**src/rtl/alu_exec.sv**
```systemverilog
// rtl/alu_exec.sv - two-stage pipelined ALU with valid/ready handshake
//
// Purpose: S1 captures an operation (alu_ctl/a/b). S2 holds the computed
// result and flags until downstream takes them. Throughput is one op per
// cycle, latency is 2 cycles, and at most two ops are in flight.
//
// Ports:
//   clk, reset             single clock, synchronous active-high reset
//   in_valid / in_ready    input handshake for alu_ctl, a, b
//   alu_ctl [3:0]          operation code
//   a, b [WIDTH-1:0]       operands
//   out_valid / out_ready  output handshake for result and flags
//   result [WIDTH-1:0]     operation result
//   zero                   result == 0
//   overflow               signed overflow on ADD/SUB
//   illegal                alu_ctl was not a supported code

module alu_exec #(
  parameter int WIDTH = 32
) (
  input  logic             clk,
  input  logic             reset,
  input  logic             in_valid,
  output logic             in_ready,
  input  logic [3:0]       alu_ctl,
  input  logic [WIDTH-1:0] a,
  input  logic [WIDTH-1:0] b,
  output logic             out_valid,
  input  logic             out_ready,
  output logic [WIDTH-1:0] result,
  output logic             zero,
  output logic             overflow,
  output logic             illegal
);

  localparam logic [3:0] OP_AND = 4'b0000;
  localparam logic [3:0] OP_OR  = 4'b0001;
  localparam logic [3:0] OP_ADD = 4'b0010;
  localparam logic [3:0] OP_SUB = 4'b0110;
  localparam logic [3:0] OP_SLT = 4'b0111;
  localparam logic [3:0] OP_NOR = 4'b1100;

  // Stage 1 registers
  logic             s1_valid;
  logic [3:0]       s1_ctl;
  logic [WIDTH-1:0] s1_a;
  logic [WIDTH-1:0] s1_b;

  // Stage 2 valid; the result and flag registers are the output ports
  logic             s2_valid;

  logic             s2_load;
  logic             in_fire;

  logic [WIDTH-1:0] sum;
  logic [WIDTH-1:0] diff;
  logic             slt;
  logic [WIDTH-1:0] c_result;
  logic             c_overflow;
  logic             c_illegal;

  // S2 takes S1 whenever S2 is empty or is being emptied this cycle.
  assign s2_load   = s1_valid && (!s2_valid || out_ready);
  // in_ready is combinational from out_ready through s2_load.
  // It is forced low while reset is asserted.
  assign in_ready  = !reset && (!s1_valid || s2_load);
  assign in_fire   = in_valid && in_ready;
  assign out_valid = s2_valid;

  assign sum  = s1_a + s1_b;
  assign diff = s1_a - s1_b;
  // Use a real signed compare rather than the sign of diff.
  // The sign of diff is wrong when a-b overflows.
  assign slt  = $signed(s1_a) < $signed(s1_b);

  always_comb begin
    c_result   = '0;
    c_overflow = 1'b0;
    c_illegal  = 1'b0;
    case (s1_ctl)
      OP_AND: c_result = s1_a & s1_b;
      OP_OR:  c_result = s1_a | s1_b;
      OP_NOR: c_result = ~(s1_a | s1_b);
      OP_ADD: begin
        c_result = sum;
        // Operands have the same sign and the sum's sign differs from them.
        c_overflow = (s1_a[WIDTH-1] == s1_b[WIDTH-1]) &&
                     (sum[WIDTH-1] != s1_a[WIDTH-1]);
      end
      OP_SUB: begin
        c_result = diff;
        // Operand signs differ and the difference's sign differs from a.
        c_overflow = (s1_a[WIDTH-1] != s1_b[WIDTH-1]) &&
                     (diff[WIDTH-1] != s1_a[WIDTH-1]);
      end
      OP_SLT: c_result = {{(WIDTH-1){1'b0}}, slt};
      default: c_illegal = 1'b1;
    endcase
  end

  always_ff @(posedge clk) begin
    if (reset) begin
      s1_valid <= 1'b0;
      s2_valid <= 1'b0;
      s1_ctl   <= '0;
      s1_a     <= '0;
      s1_b     <= '0;
      result   <= '0;
      zero     <= 1'b0;
      overflow <= 1'b0;
      illegal  <= 1'b0;
    end else begin
      if (in_fire) begin
        s1_valid <= 1'b1;
        s1_ctl   <= alu_ctl;
        s1_a     <= a;
        s1_b     <= b;
      end else if (s2_load) begin
        s1_valid <= 1'b0;
      end

      if (s2_load) begin
        s2_valid <= 1'b1;
        result   <= c_result;
        zero     <= (c_result == '0);
        overflow <= c_overflow;
        illegal  <= c_illegal;
      end else if (out_ready) begin
        // If S2 drains and nothing replaces it, then S1 is empty.
        s2_valid <= 1'b0;
      end
    end
  end

endmodule

```
**config.mk**
```make
export PLATFORM = asap7
export DESIGN_NAME = alu_exec
export DESIGN_NICKNAME = d
export VERILOG_FILES = /design/src/rtl/alu_exec.sv
export SDC_FILE = /design/constraint.sdc
export NUM_CORES = 1
export LEC_CHECK = 0
export BUFFER_PORTS_ARGS = -buffer_cell BUFx2_ASAP7_75t_R
export CAP_MARGIN = 20
export CORE_MARGIN = 1
export CORE_UTILIZATION = 60
export CORNER = BC
export DETAILED_ROUTE_END_ITERATION = 7
export PLACE_DENSITY = 0.92
export SLEW_MARGIN = 10
export SYNTH_ARGS = -nofsm -noshare
export SYNTH_HDL_FRONTEND = slang
export SYNTH_SLANG_ARGS = --single-unit
```
**constraint.sdc**
```tcl
# times in ps, capacitances in fF
create_clock -name clk -period 450 [get_ports clk]
set_clock_uncertainty 20 [all_clocks]
set_input_delay 90 -clock clk [delete_from_list [all_inputs] [get_ports clk]]
set_output_delay 90 -clock clk [all_outputs]
set_load 3 [all_outputs]
```
After elaboration in Yosys (flattened, before gate mapping)
Cells that the tools add are included.
{"block": "word_totals", "word_cells": 46, "out_inout_bits": 37, "input_bits": 72, "regBits": 105}
{"block": "classes", "n_eq_ne": 9, "mux": 7, "n_addsub": 2, "bitwise_logic": 3, "n_reduce_logical": 15, "magnitude_cmp": 1}
{"cell": "one-hot mux 32 bit (6 select lines)", "n": 1}
{"cell": "adder 32 bit", "n": 1}
{"cell": "AND 32 bit", "n": 1}
{"cell": "zero test 32 bit", "n": 1}
{"cell": "< comparator 32 bit", "n": 1}
{"cell": "inverter 32 bit", "n": 1}
{"cell": "bitwise OR 32 bit", "n": 1}
{"cell": "subtractor 32 bit", "n": 1}
{"cell": "equality test 4 x 3 -> 1 bit, second input constant", "n": 2}
{"cell": "OR reduction 6 bit", "n": 1}
{"cell": "logical AND 1 bit", "n": 5}
{"cell": "two-way mux 1 bit", "n": 5}
{"cell": "equality test 4 x 1 -> 1 bit, second input constant", "n": 1}
{"cell": "equality test 4 x 2 -> 1 bit, second input constant", "n": 1}
{"cell": "equality test 4 bit, second input constant", "n": 1}
{"cell": "zero test 4 bit", "n": 1}
{"cell": "nonzero test 2 bit", "n": 2}
{"cell": "zero test 1 bit", "n": 3}
{"cell": "!= test 1 bit", "n": 3}
{"cell": "logical OR 1 bit", "n": 2}
{"cell": "one-hot mux 1 bit (2 select lines)", "n": 1}
{"cell": "equality test 1 bit", "n": 1}

Longest topological paths before layout
Gate-level depths: netlist of the first run.
{"block": "depth", "ltp_word": 7, "mapped_depth": 15}

Least setup slack after synthesis of the first run
OpenSTA, ideal clock, no wires.
{"block": "synth_path", "path_type": "reg2reg", "from": "reg s1_b[1]", "to": "reg zero", "t_required_ps": 415.0, "period_less_slack_ps": 407.1, "arrival_ps": 372.0, "setup_slack_ps": 42.9, "path_stages_with_launch": 15, "cell_sequence": "DFFHQNx1 > INVx1 > FAx1 > MAJx2 > MAJx2 > OR2x2 > OA211x2 > OA21x2 > AND4x1 > AND5x2 > AND5x2 > AND5x2 > AND4x1 > AND5x1 > OA21x2"}
{"block": "synth_via", "elab_chain_len": 4}
{"item": "from (decl)", "line_no": "47", "source": "logic [WIDTH-1:0] s1_b;"}
{"item": "from (signal assigned)", "line_no": "107", "source": "s1_b <= '0;"}
{"item": "from (signal assigned)", "line_no": "117", "source": "s1_b <= b;"}
{"item": "branches (longest 2 deep; another with subtractor 32 bit)"}
{"item": "one-hot mux 32 bit (6 select lines) *", "line_no": "80", "source": "case (s1_ctl)"}
{"item": "zero test 32 bit *", "line_no": "125", "source": "zero <= (c_result == '0);"}
{"item": "to (signal assigned)", "line_no": "125"}
{"item": "to (decl)", "line_no": "31", "source": "output logic zero,"}
Mark *: on every way between the ends.
A chain may end at the register's enable or synchronous reset.

Worst setup path in the final report of the first run
Same ends and word-level chain as after synthesis.

==> results of run 1 <==
## layout make-up
class | count | area [um^2] | share of cell area
clock buffer | 11 | 1.22 | 0.00772
multi-input combinational | 940 | 107 | 0.675
sequential | 105 | 30.6 | 0.193
tap | 116 | 3.38 | 0.0213
inverter | 111 | 4.86 | 0.0306
clock inverter | 5 | 0.656 | 0.00414
timing repair buffer | 140 | 10.9 | 0.0687
## sequential cells by signal, indices dropped and copies added (netlist names)
name,flops
result,32
s1_a,32
s1_b,32
s1_ctl,4
illegal,1
out_valid,1
overflow,1
s1_valid,1
zero,1
## layer usage
layer | wire length [um] | vias up | share of wire | GRT usage
M5 | 110 | 10 | 0.031 | 0.0320
M2 | 1160 | 6570 | 0.33 | 0.310
M6 | 3 | 0 | 0.00086 | 0
M7 | 0 | - | 0 | 0
M4 | 559 | 125 | 0.16 | 0.0299
M3 | 1660 | 1208 | 0.47 | 0.249
M1 | - | 4635 | - | -
## placed cells by master, fill, tap and decap left out, drive strengths merged, types with 39 or more instances in the layout
master / n
BUF: 151
OA21: 122
INV: 115
DFFHQN: 105
OAI21: 83
NAND2: 76
AND2: 72
OR2: 60
AO21: 59
OA211: 56
MAJ: 54
XNOR2: 39
## per-stage QoR
stage,power [mW],worst slack (ps),hold WS [ps],utilization
global placement,1.23,31.5,21.6,0.633
finish,1.45,23.9,22.4,0.640
global route,1.48,19.1,24.2,0.640
detailed placement,1.24,28.9,20.8,0.633
floorplan,1.16,42.9,19.2,-
CTS,1.43,29.0,21.9,0.640
## report_power, final
group | switching (mW) | leakage [nW] | total [mW] | internal (mW)
Clock | 0.130 | 1.30 | 0.204 | 0.0741
Sequential | 0.0674 | 16.7 | 0.459 | 0.391
Combinational | 0.392 | 84.8 | 0.783 | 0.391
## cells by family after synthesis
group	after synthesis
AO/OA/AOI/OAI	482
buffers and inverters	227
flip-flops	105
adder cells (fa/ha/maj)	56
AND/OR/NAND/NOR	335
XOR/XNOR	67
## path summary, 6_finish.rpt
kind,start,to,cells after the start
max,s1_b[1],zero,14
min reg2reg,result[1],result[1],1
max reg2reg,s1_b[1],zero,14
min,result[1],result[1],1
==> results by stage, run 1 <==
Run status:
- The run finished with clean final reports.

Layout:
- The post-route cell area is 159 um^2.
- Of the cells placed in the final design, the portion with a size suffix greater than 1 is 0.478.
- The number of filler cells placed in the layout is 1202.
- The repair_antennas step left the layout with diodes totalling 0.
- The growth of design area from synthesis to finish is 4.69%.
- At the end of the flow, the number of nets in the layout was 1381.
- The count of cells in the finished layout, fillers not included, comes to 1428.

Power:
- The analysis attributes to cell leakage a power of 103 nW.
- In this run the power density over the cells is 9110 nW/um^2.
- Across the VDD grid, the largest voltage drop is 0.00357 V.

CTS:
- In this run the clock root is driven by a BUFx4.
- The clock tree from TritonCTS is built.
- The clock reaches the later pin of the worst-skew pair after 54 ps.
- Buffers added to address setup during post-CTS repair amount to 0.
- Clock-pin slew was measured on the worst setup and hold paths at 26 ps.
- Counting every sink on the clock net gives 105.
- The number of clock buffers added by TritonCTS is 9.
- The H-tree was split into 3 levels.
- The maximum count of clock buffers along a single path is 2.
- The number of hold buffers added after CTS is 0.
- The post-cts sizing count is 0.

Floorplanning:
- The number of placement rows is 58.
- The die is 17.9 um wide.
- The die span in y is 17.9 um.
- Pin placement for this block handled 109 I/O pins.
- The area of the placeable core is 248 um^2.
- The effective utilization at floorplan is 0.612.
- The total die area is 320 um^2.

Synthesis:
- Synthesis produced a netlist whose cell count is 1272.
- By area the synthesized netlist is led by DFFHQNx1 (20%), OA21x2 (8.2%), OAI21x1 (6.4%), MAJx2 (4.7%), BUFx2 (4.6%).
- The cell area that synthesis handed to floorplanning was 152 um^2.
- The share of the Yosys chip area taken by registers is 0.202.
- The async set or reset register ratio after synthesis is 0.
- The number of warnings issued by yosys is 1.
- The largest total area in the synthesized netlist belongs to DFFHQNx1.
- Of the total synthesized cell area, the portion taken by XOR and XNOR cells is 0.0713.
- The most common cell in the synthesized netlist is OA21x2.
- The main flop type after synthesis is DFFHQNx1.
- The area share of fa/ha/maj cells after synthesis is 0.0495.
- Dividing the synthesized area by the synthesized cell count gives 0.119 um^2.
- The share of Yosys cell area claimed by the top area cell type is 0.202.
- In the synthesized netlist, the cells that appear most often are OA21x2 (122), INVx1 (111), DFFHQNx1 (105), BUFx2 (95), OAI21x1 (83).
- Synthesis produced a netlist with a net count of 1346.
- The number of distinct standard cells referenced by the synthesized netlist is 47.
- The share of the synthesized area in compound gates (AO/OA/AOI/OAI) is 0.381.
- After synthesis the netlist holds a flip-flop and latch count of 105.
- Of the total synthesized cell area, the portion taken by AND, OR, NAND and NOR gates is 0.204.
- By area, the combinational part of the netlist is dominated by compound AO/OA/AOI/OAI gates.

STA:
- The maximum frequency from static timing analysis is 2350 MHz.
- For the pin with the worst max-slew slack, the measured transition is 215 ps.
- The total count of hold-check failures in the final report is 0.
- The final number of setup-violating endpoints is 0.
- The final critical delay including setup and external delays is 426 ps.
- Adding up every negative setup slack in the final design gives 0 ps.
- Setup repair after global routing left no endpoint under its margin.
- The final number of max-transition violations is 0.
- Of the available clock period, the critical path in the final layout requires 0.947.
- Headroom to the max-slew limit came out at 0.328.

Flow run:
- The number of max-cap violations is 0.

Route:
- The routed design has 3.50 mm of wire.
- Once detail routing completed, the nets flagged for antenna violations numbered 0.
- The remaining routing DRC violations is 0.
- The number of violations reported at the end of detailed-routing iteration 0 is 314.
- The number of detailed-routing iterations run before antenna repair is 4.
- Using the TritonRoute via totals, the vias-per-cell ratio works out to 8.79.
- The routed length per placed instance is 2.45 um.
- The detailed router placed 12500 vias in this run.

GRT:
- Entering global routing, the biggest net connects 75 pins.
- The first global-routing pass estimated 5.41 mm of wire.
- The via count of the first global-routing pass is 10800.
- The leftover overflow at the end of global routing is 0.
- The total track usage is 0.127.

Critical path:
- STA classifies the critical path endpoint as a flip-flop.
- The stage delay of the slowest cell on the critical path is 55 ps.
- The required time of the worst setup path is 475 ps.
- Together, buffers and inverters on the worst path number 1.
- The worst endpoint data arrival time is 451 ps.
- Broken down by cell family, the worst path's largest delay share belongs to simple AND/OR/NAND/NOR gates.
- The most frequent cell on the critical path is AND5x2.
- The setup path with the least slack is of type reg -> reg.
- Along the worst path, the maximum fanout reaches 7.
- Walking the worst path, the cells encountered are INVx1, FAx1, MAJx2, MAJx2, OR2x2, OA211x2, OA21x2, AND4x1, AND5x2, AND5x2, AND5x2, AND4x1, AND5x1, OA21x2.
- STA classifies the critical path startpoint as a flip-flop.
- The highest-delay cell along the critical path is DFFHQNx1.
- The setup slack of the most critical reg-to-reg path is 24 ps.

Placed design:
- The placed instances occupy a cell area of 157 um^2.
- Buffers placed on the I/O ports in this run total 108.
- The wire-length estimate of the detail-placed layout is 2.72 mm.
- Once placement completed, the tool counted placed cells totaling 1412.
- The placer congestion estimate is 0.655.

Hold path:
- The worst hold path belongs to the class reg -> reg.
Power figures use the tool's default switching activity.
==> run 2: changes to the inputs <==
--- a/config.mk
+++ b/config.mk
@@ -7,5 +7,4 @@
 export LEC_CHECK = 0
 export BUFFER_PORTS_ARGS = -buffer_cell BUFx2_ASAP7_75t_R
-export CAP_MARGIN = 20
 export CORE_MARGIN = 1
 export CORE_UTILIZATION = 60
==> constraint.sdc (replaced) <==
# times in ps, capacitances in fF
create_clock -name clk -period 450 [get_ports clk]
set_clock_uncertainty 20 [all_clocks]
set_input_delay 22.5 -clock clk [delete_from_list [all_inputs] [get_ports clk]]
set_output_delay 22.5 -clock clk [all_outputs]
set_load 3 [all_outputs]
==> results by stage, run 2 (synthesis gave the netlist of run 1 again) <==
CTS:
- The count of buffers added by post-CTS timing repair for setup is 0 (unchanged).
- The TritonCTS buffer count was 9 (unchanged).
- The maximum count of clock buffers along a single path is 2 (unchanged).
- TritonCTS built the clock tree.
- The total number of H-tree levels is 3 (unchanged).
- The clock-pin slew of the registers on the worst-case setup and hold paths was 24 ps (-2 ps).
- The post-cts sizing count is 0 (unchanged).
- The clock latency on the worst-skew pair was 54 ps (about the same).
- CTS placed an instance of BUFx4 at the clock tree root.
- The clock sink count is 105 (unchanged).
- The number of hold buffers added after CTS is 277 (+277).

GRT:
- The wire length of the first global-routing pass came to 6.01 mm (+11%).
- The via count of the first global-routing pass is 12300 (+14%).
- The leftover overflow at the end of global routing was 0 (unchanged).
- The total track usage is 0.142 (+0.0145).
- The maximum number of pins on one net before global-route repair came to 75 (unchanged).

Layout:
- The growth of design area from synthesis to finish is 18.0%.
- The final core utilization is 0.721 (+0.0811).
- The total inserted antenna cells was 0 (unchanged).
- The final net count is 1657 (+20%).
- The top cell types in the final layout, fill and taps aside, are BUFx2 (386), OA21x2 (122), INVx1 (111).
- The share of layout cells above drive strength 1 is 0.569 (+0.0907).
- The library cell used most frequently in the layout, excluding fill and tap cells, is BUFx2.
- The post-route cell area is 179 um^2 (+13%).
- The number of filler cells placed in the layout is 1106 (-8.0%).
- In the final layout, the registers with the most flip-flops are result x32, s1_a x32, s1_b x32.

Placed design:
- The number of buffers added on ports came to 108 (unchanged).
- The sum of net half-perimeters after detailed placement is 2.70 mm (-0.54%).
- The placer congestion estimate is 0.663 (+1.2%).
- The post-place instance area is 157 um^2 (about the same).

Hold path:
- The tightest min-delay check is of the in -> reg type.
- The number of stages on the worst hold path came to 5 (+4).

Critical path:
- The required time of the worst setup path is 477 ps (+2 ps).
- The maximum fanout count along the critical path is 7 (unchanged).
- The category of the most critical setup path is reg -> reg.
- The element type at the critical path end is a flip-flop.
- The depth of the most critical reg-to-reg path came to 14 (unchanged).
- STA classifies the critical path startpoint as a flip-flop.
- The worst endpoint data arrival time was 452 ps (+2 ps).

Route:
- The post-route antenna net violation count came to 0 (unchanged).
- The number of detailed-routing iterations run before antenna repair was 4 (unchanged).
- The number of violations reported at the end of detailed-routing iteration 0 came to 353 (+12%).
- The routed length per placed instance was 2.27 um (-7.4%).
- The total number of vias is 13800 (+10%).
- The detail-routed via count per cell is 8.12 (-7.6%).
- The remaining routing DRC violations is 0 (unchanged).
- The final wirelength was 3.86 mm (+10%).

STA:
- The final number of setup-violating endpoints is 0 (unchanged).
- The worst hold margin is 0.974 ps (-21.4 ps).
- The final critical delay including setup and external delays came to 426 ps (-0.480 ps).
- The worst-margin pin slew is 194 ps (-20.6 ps).
- The final clock period utilization by the worst path is 0.946 (-0.00107).
- The aggregate negative setup slack is 0 ps (unchanged).
- Setup repair after global routing left no endpoint under its margin.
- The maximum frequency from static timing analysis was 2350 MHz (+0.11%).
- The total count of hold-check failures in the final report came to 0 (unchanged).
- The final number of max-transition violations is 0 (unchanged).
- The normalized max-slew margin is 0.392 (+0.0644).

Floorplanning:
- The die span in y was 17.9 um (unchanged).
- The count of pins on the block boundary was 109 (unchanged).
- The total die area was 320 um^2 (unchanged).
- The area of the placeable core is 248 um^2 (unchanged).
- The x dimension of the die is 17.9 um (unchanged).
- The effective utilization at floorplan is 0.612 (unchanged).
- The number of placement rows came to 58 (unchanged).

Power:
- The total power density per cell area is 8490 nW/um^2 (-6.8%).
- The highest ir drop seen on vdd came to 0.00346 V (-3.0%).
- The overall power after layout is 1.52 mW (+5.0%).
- The leakage power of the design was 115 nW (+12%).

Flow run:
- The number of max-cap violations is 0 (unchanged).

Run status:
- The run finished with clean final reports.
-- run 2: area by class of cell --
| type | count | area (um^2) | area share |
|---|---|---|---|
| clock inverters | 5 | 0.656 | 0.00367 |
| flip-flops and latches | 105 | 30.6 | 0.171 |
| repair buffers | 416 | 31.0 | 0.173 |
| inverters | 111 | 4.86 | 0.0272 |
| clock buffers | 11 | 1.22 | 0.00685 |
| multi-input cells | 940 | 107 | 0.599 |
| well taps | 116 | 3.38 | 0.0189 |
-- run 2: where the power goes --
part	leakage (nW)	internal [mW]	switching, mW
Combinational	96.7	0.440	0.414
Sequential	16.7	0.391	0.0684
Clock	1.30	0.0740	0.131
Total	115	0.905	0.613
-- run 2: worst max-delay path, cell delays in order (launching register included) --
cell      delay, ps
DFFHQNx1         55
INVx1            28
FAx1             34
MAJx2            23
MAJx2            23
OR2x2            16
OA211x2          19
OA21x2           18
AND4x1           23
AND5x2           30
AND5x2           30
AND5x2           29
AND4x1           22
AND5x1           30
OA21x2           17
-- run 2: layer usage --
| metal | up-vias | wire (um) | global-route usage |
|---|---|---|---|
| M1 | 5187 | - | - |
| M2 | 7089 | 1190 | 0.316 |
| M3 | 1364 | 1890 | 0.295 |
| M4 | 178 | 646 | 0.0450 |
| M5 | 14 | 127 | 0.0311 |
| M6 | 2 | 5 | 0.000194 |
| M7 | - | 1 | 0.000529 |
-- run 2: metrics by stage --
step / std cells / worst slack, ps
after floorplan: 1272 / 42.9
after global placement: 1411 / 31.3
after detailed placement: 1411 / 29.1
after CTS: 1704 / 29.0
after global routing: 1704 / 18.9
final: 1704 / 24.4
-- run 2: path summary, 6_finish.rpt --
check                           slack (ps)  startpoint        end
worst max register to register          24     s1_b[1]       zero
worst min-delay path                     1  alu_ctl[2]  s1_ctl[2]
worst min register to register          23   result[1]  result[1]
worst max-delay path                    24     s1_b[1]       zero
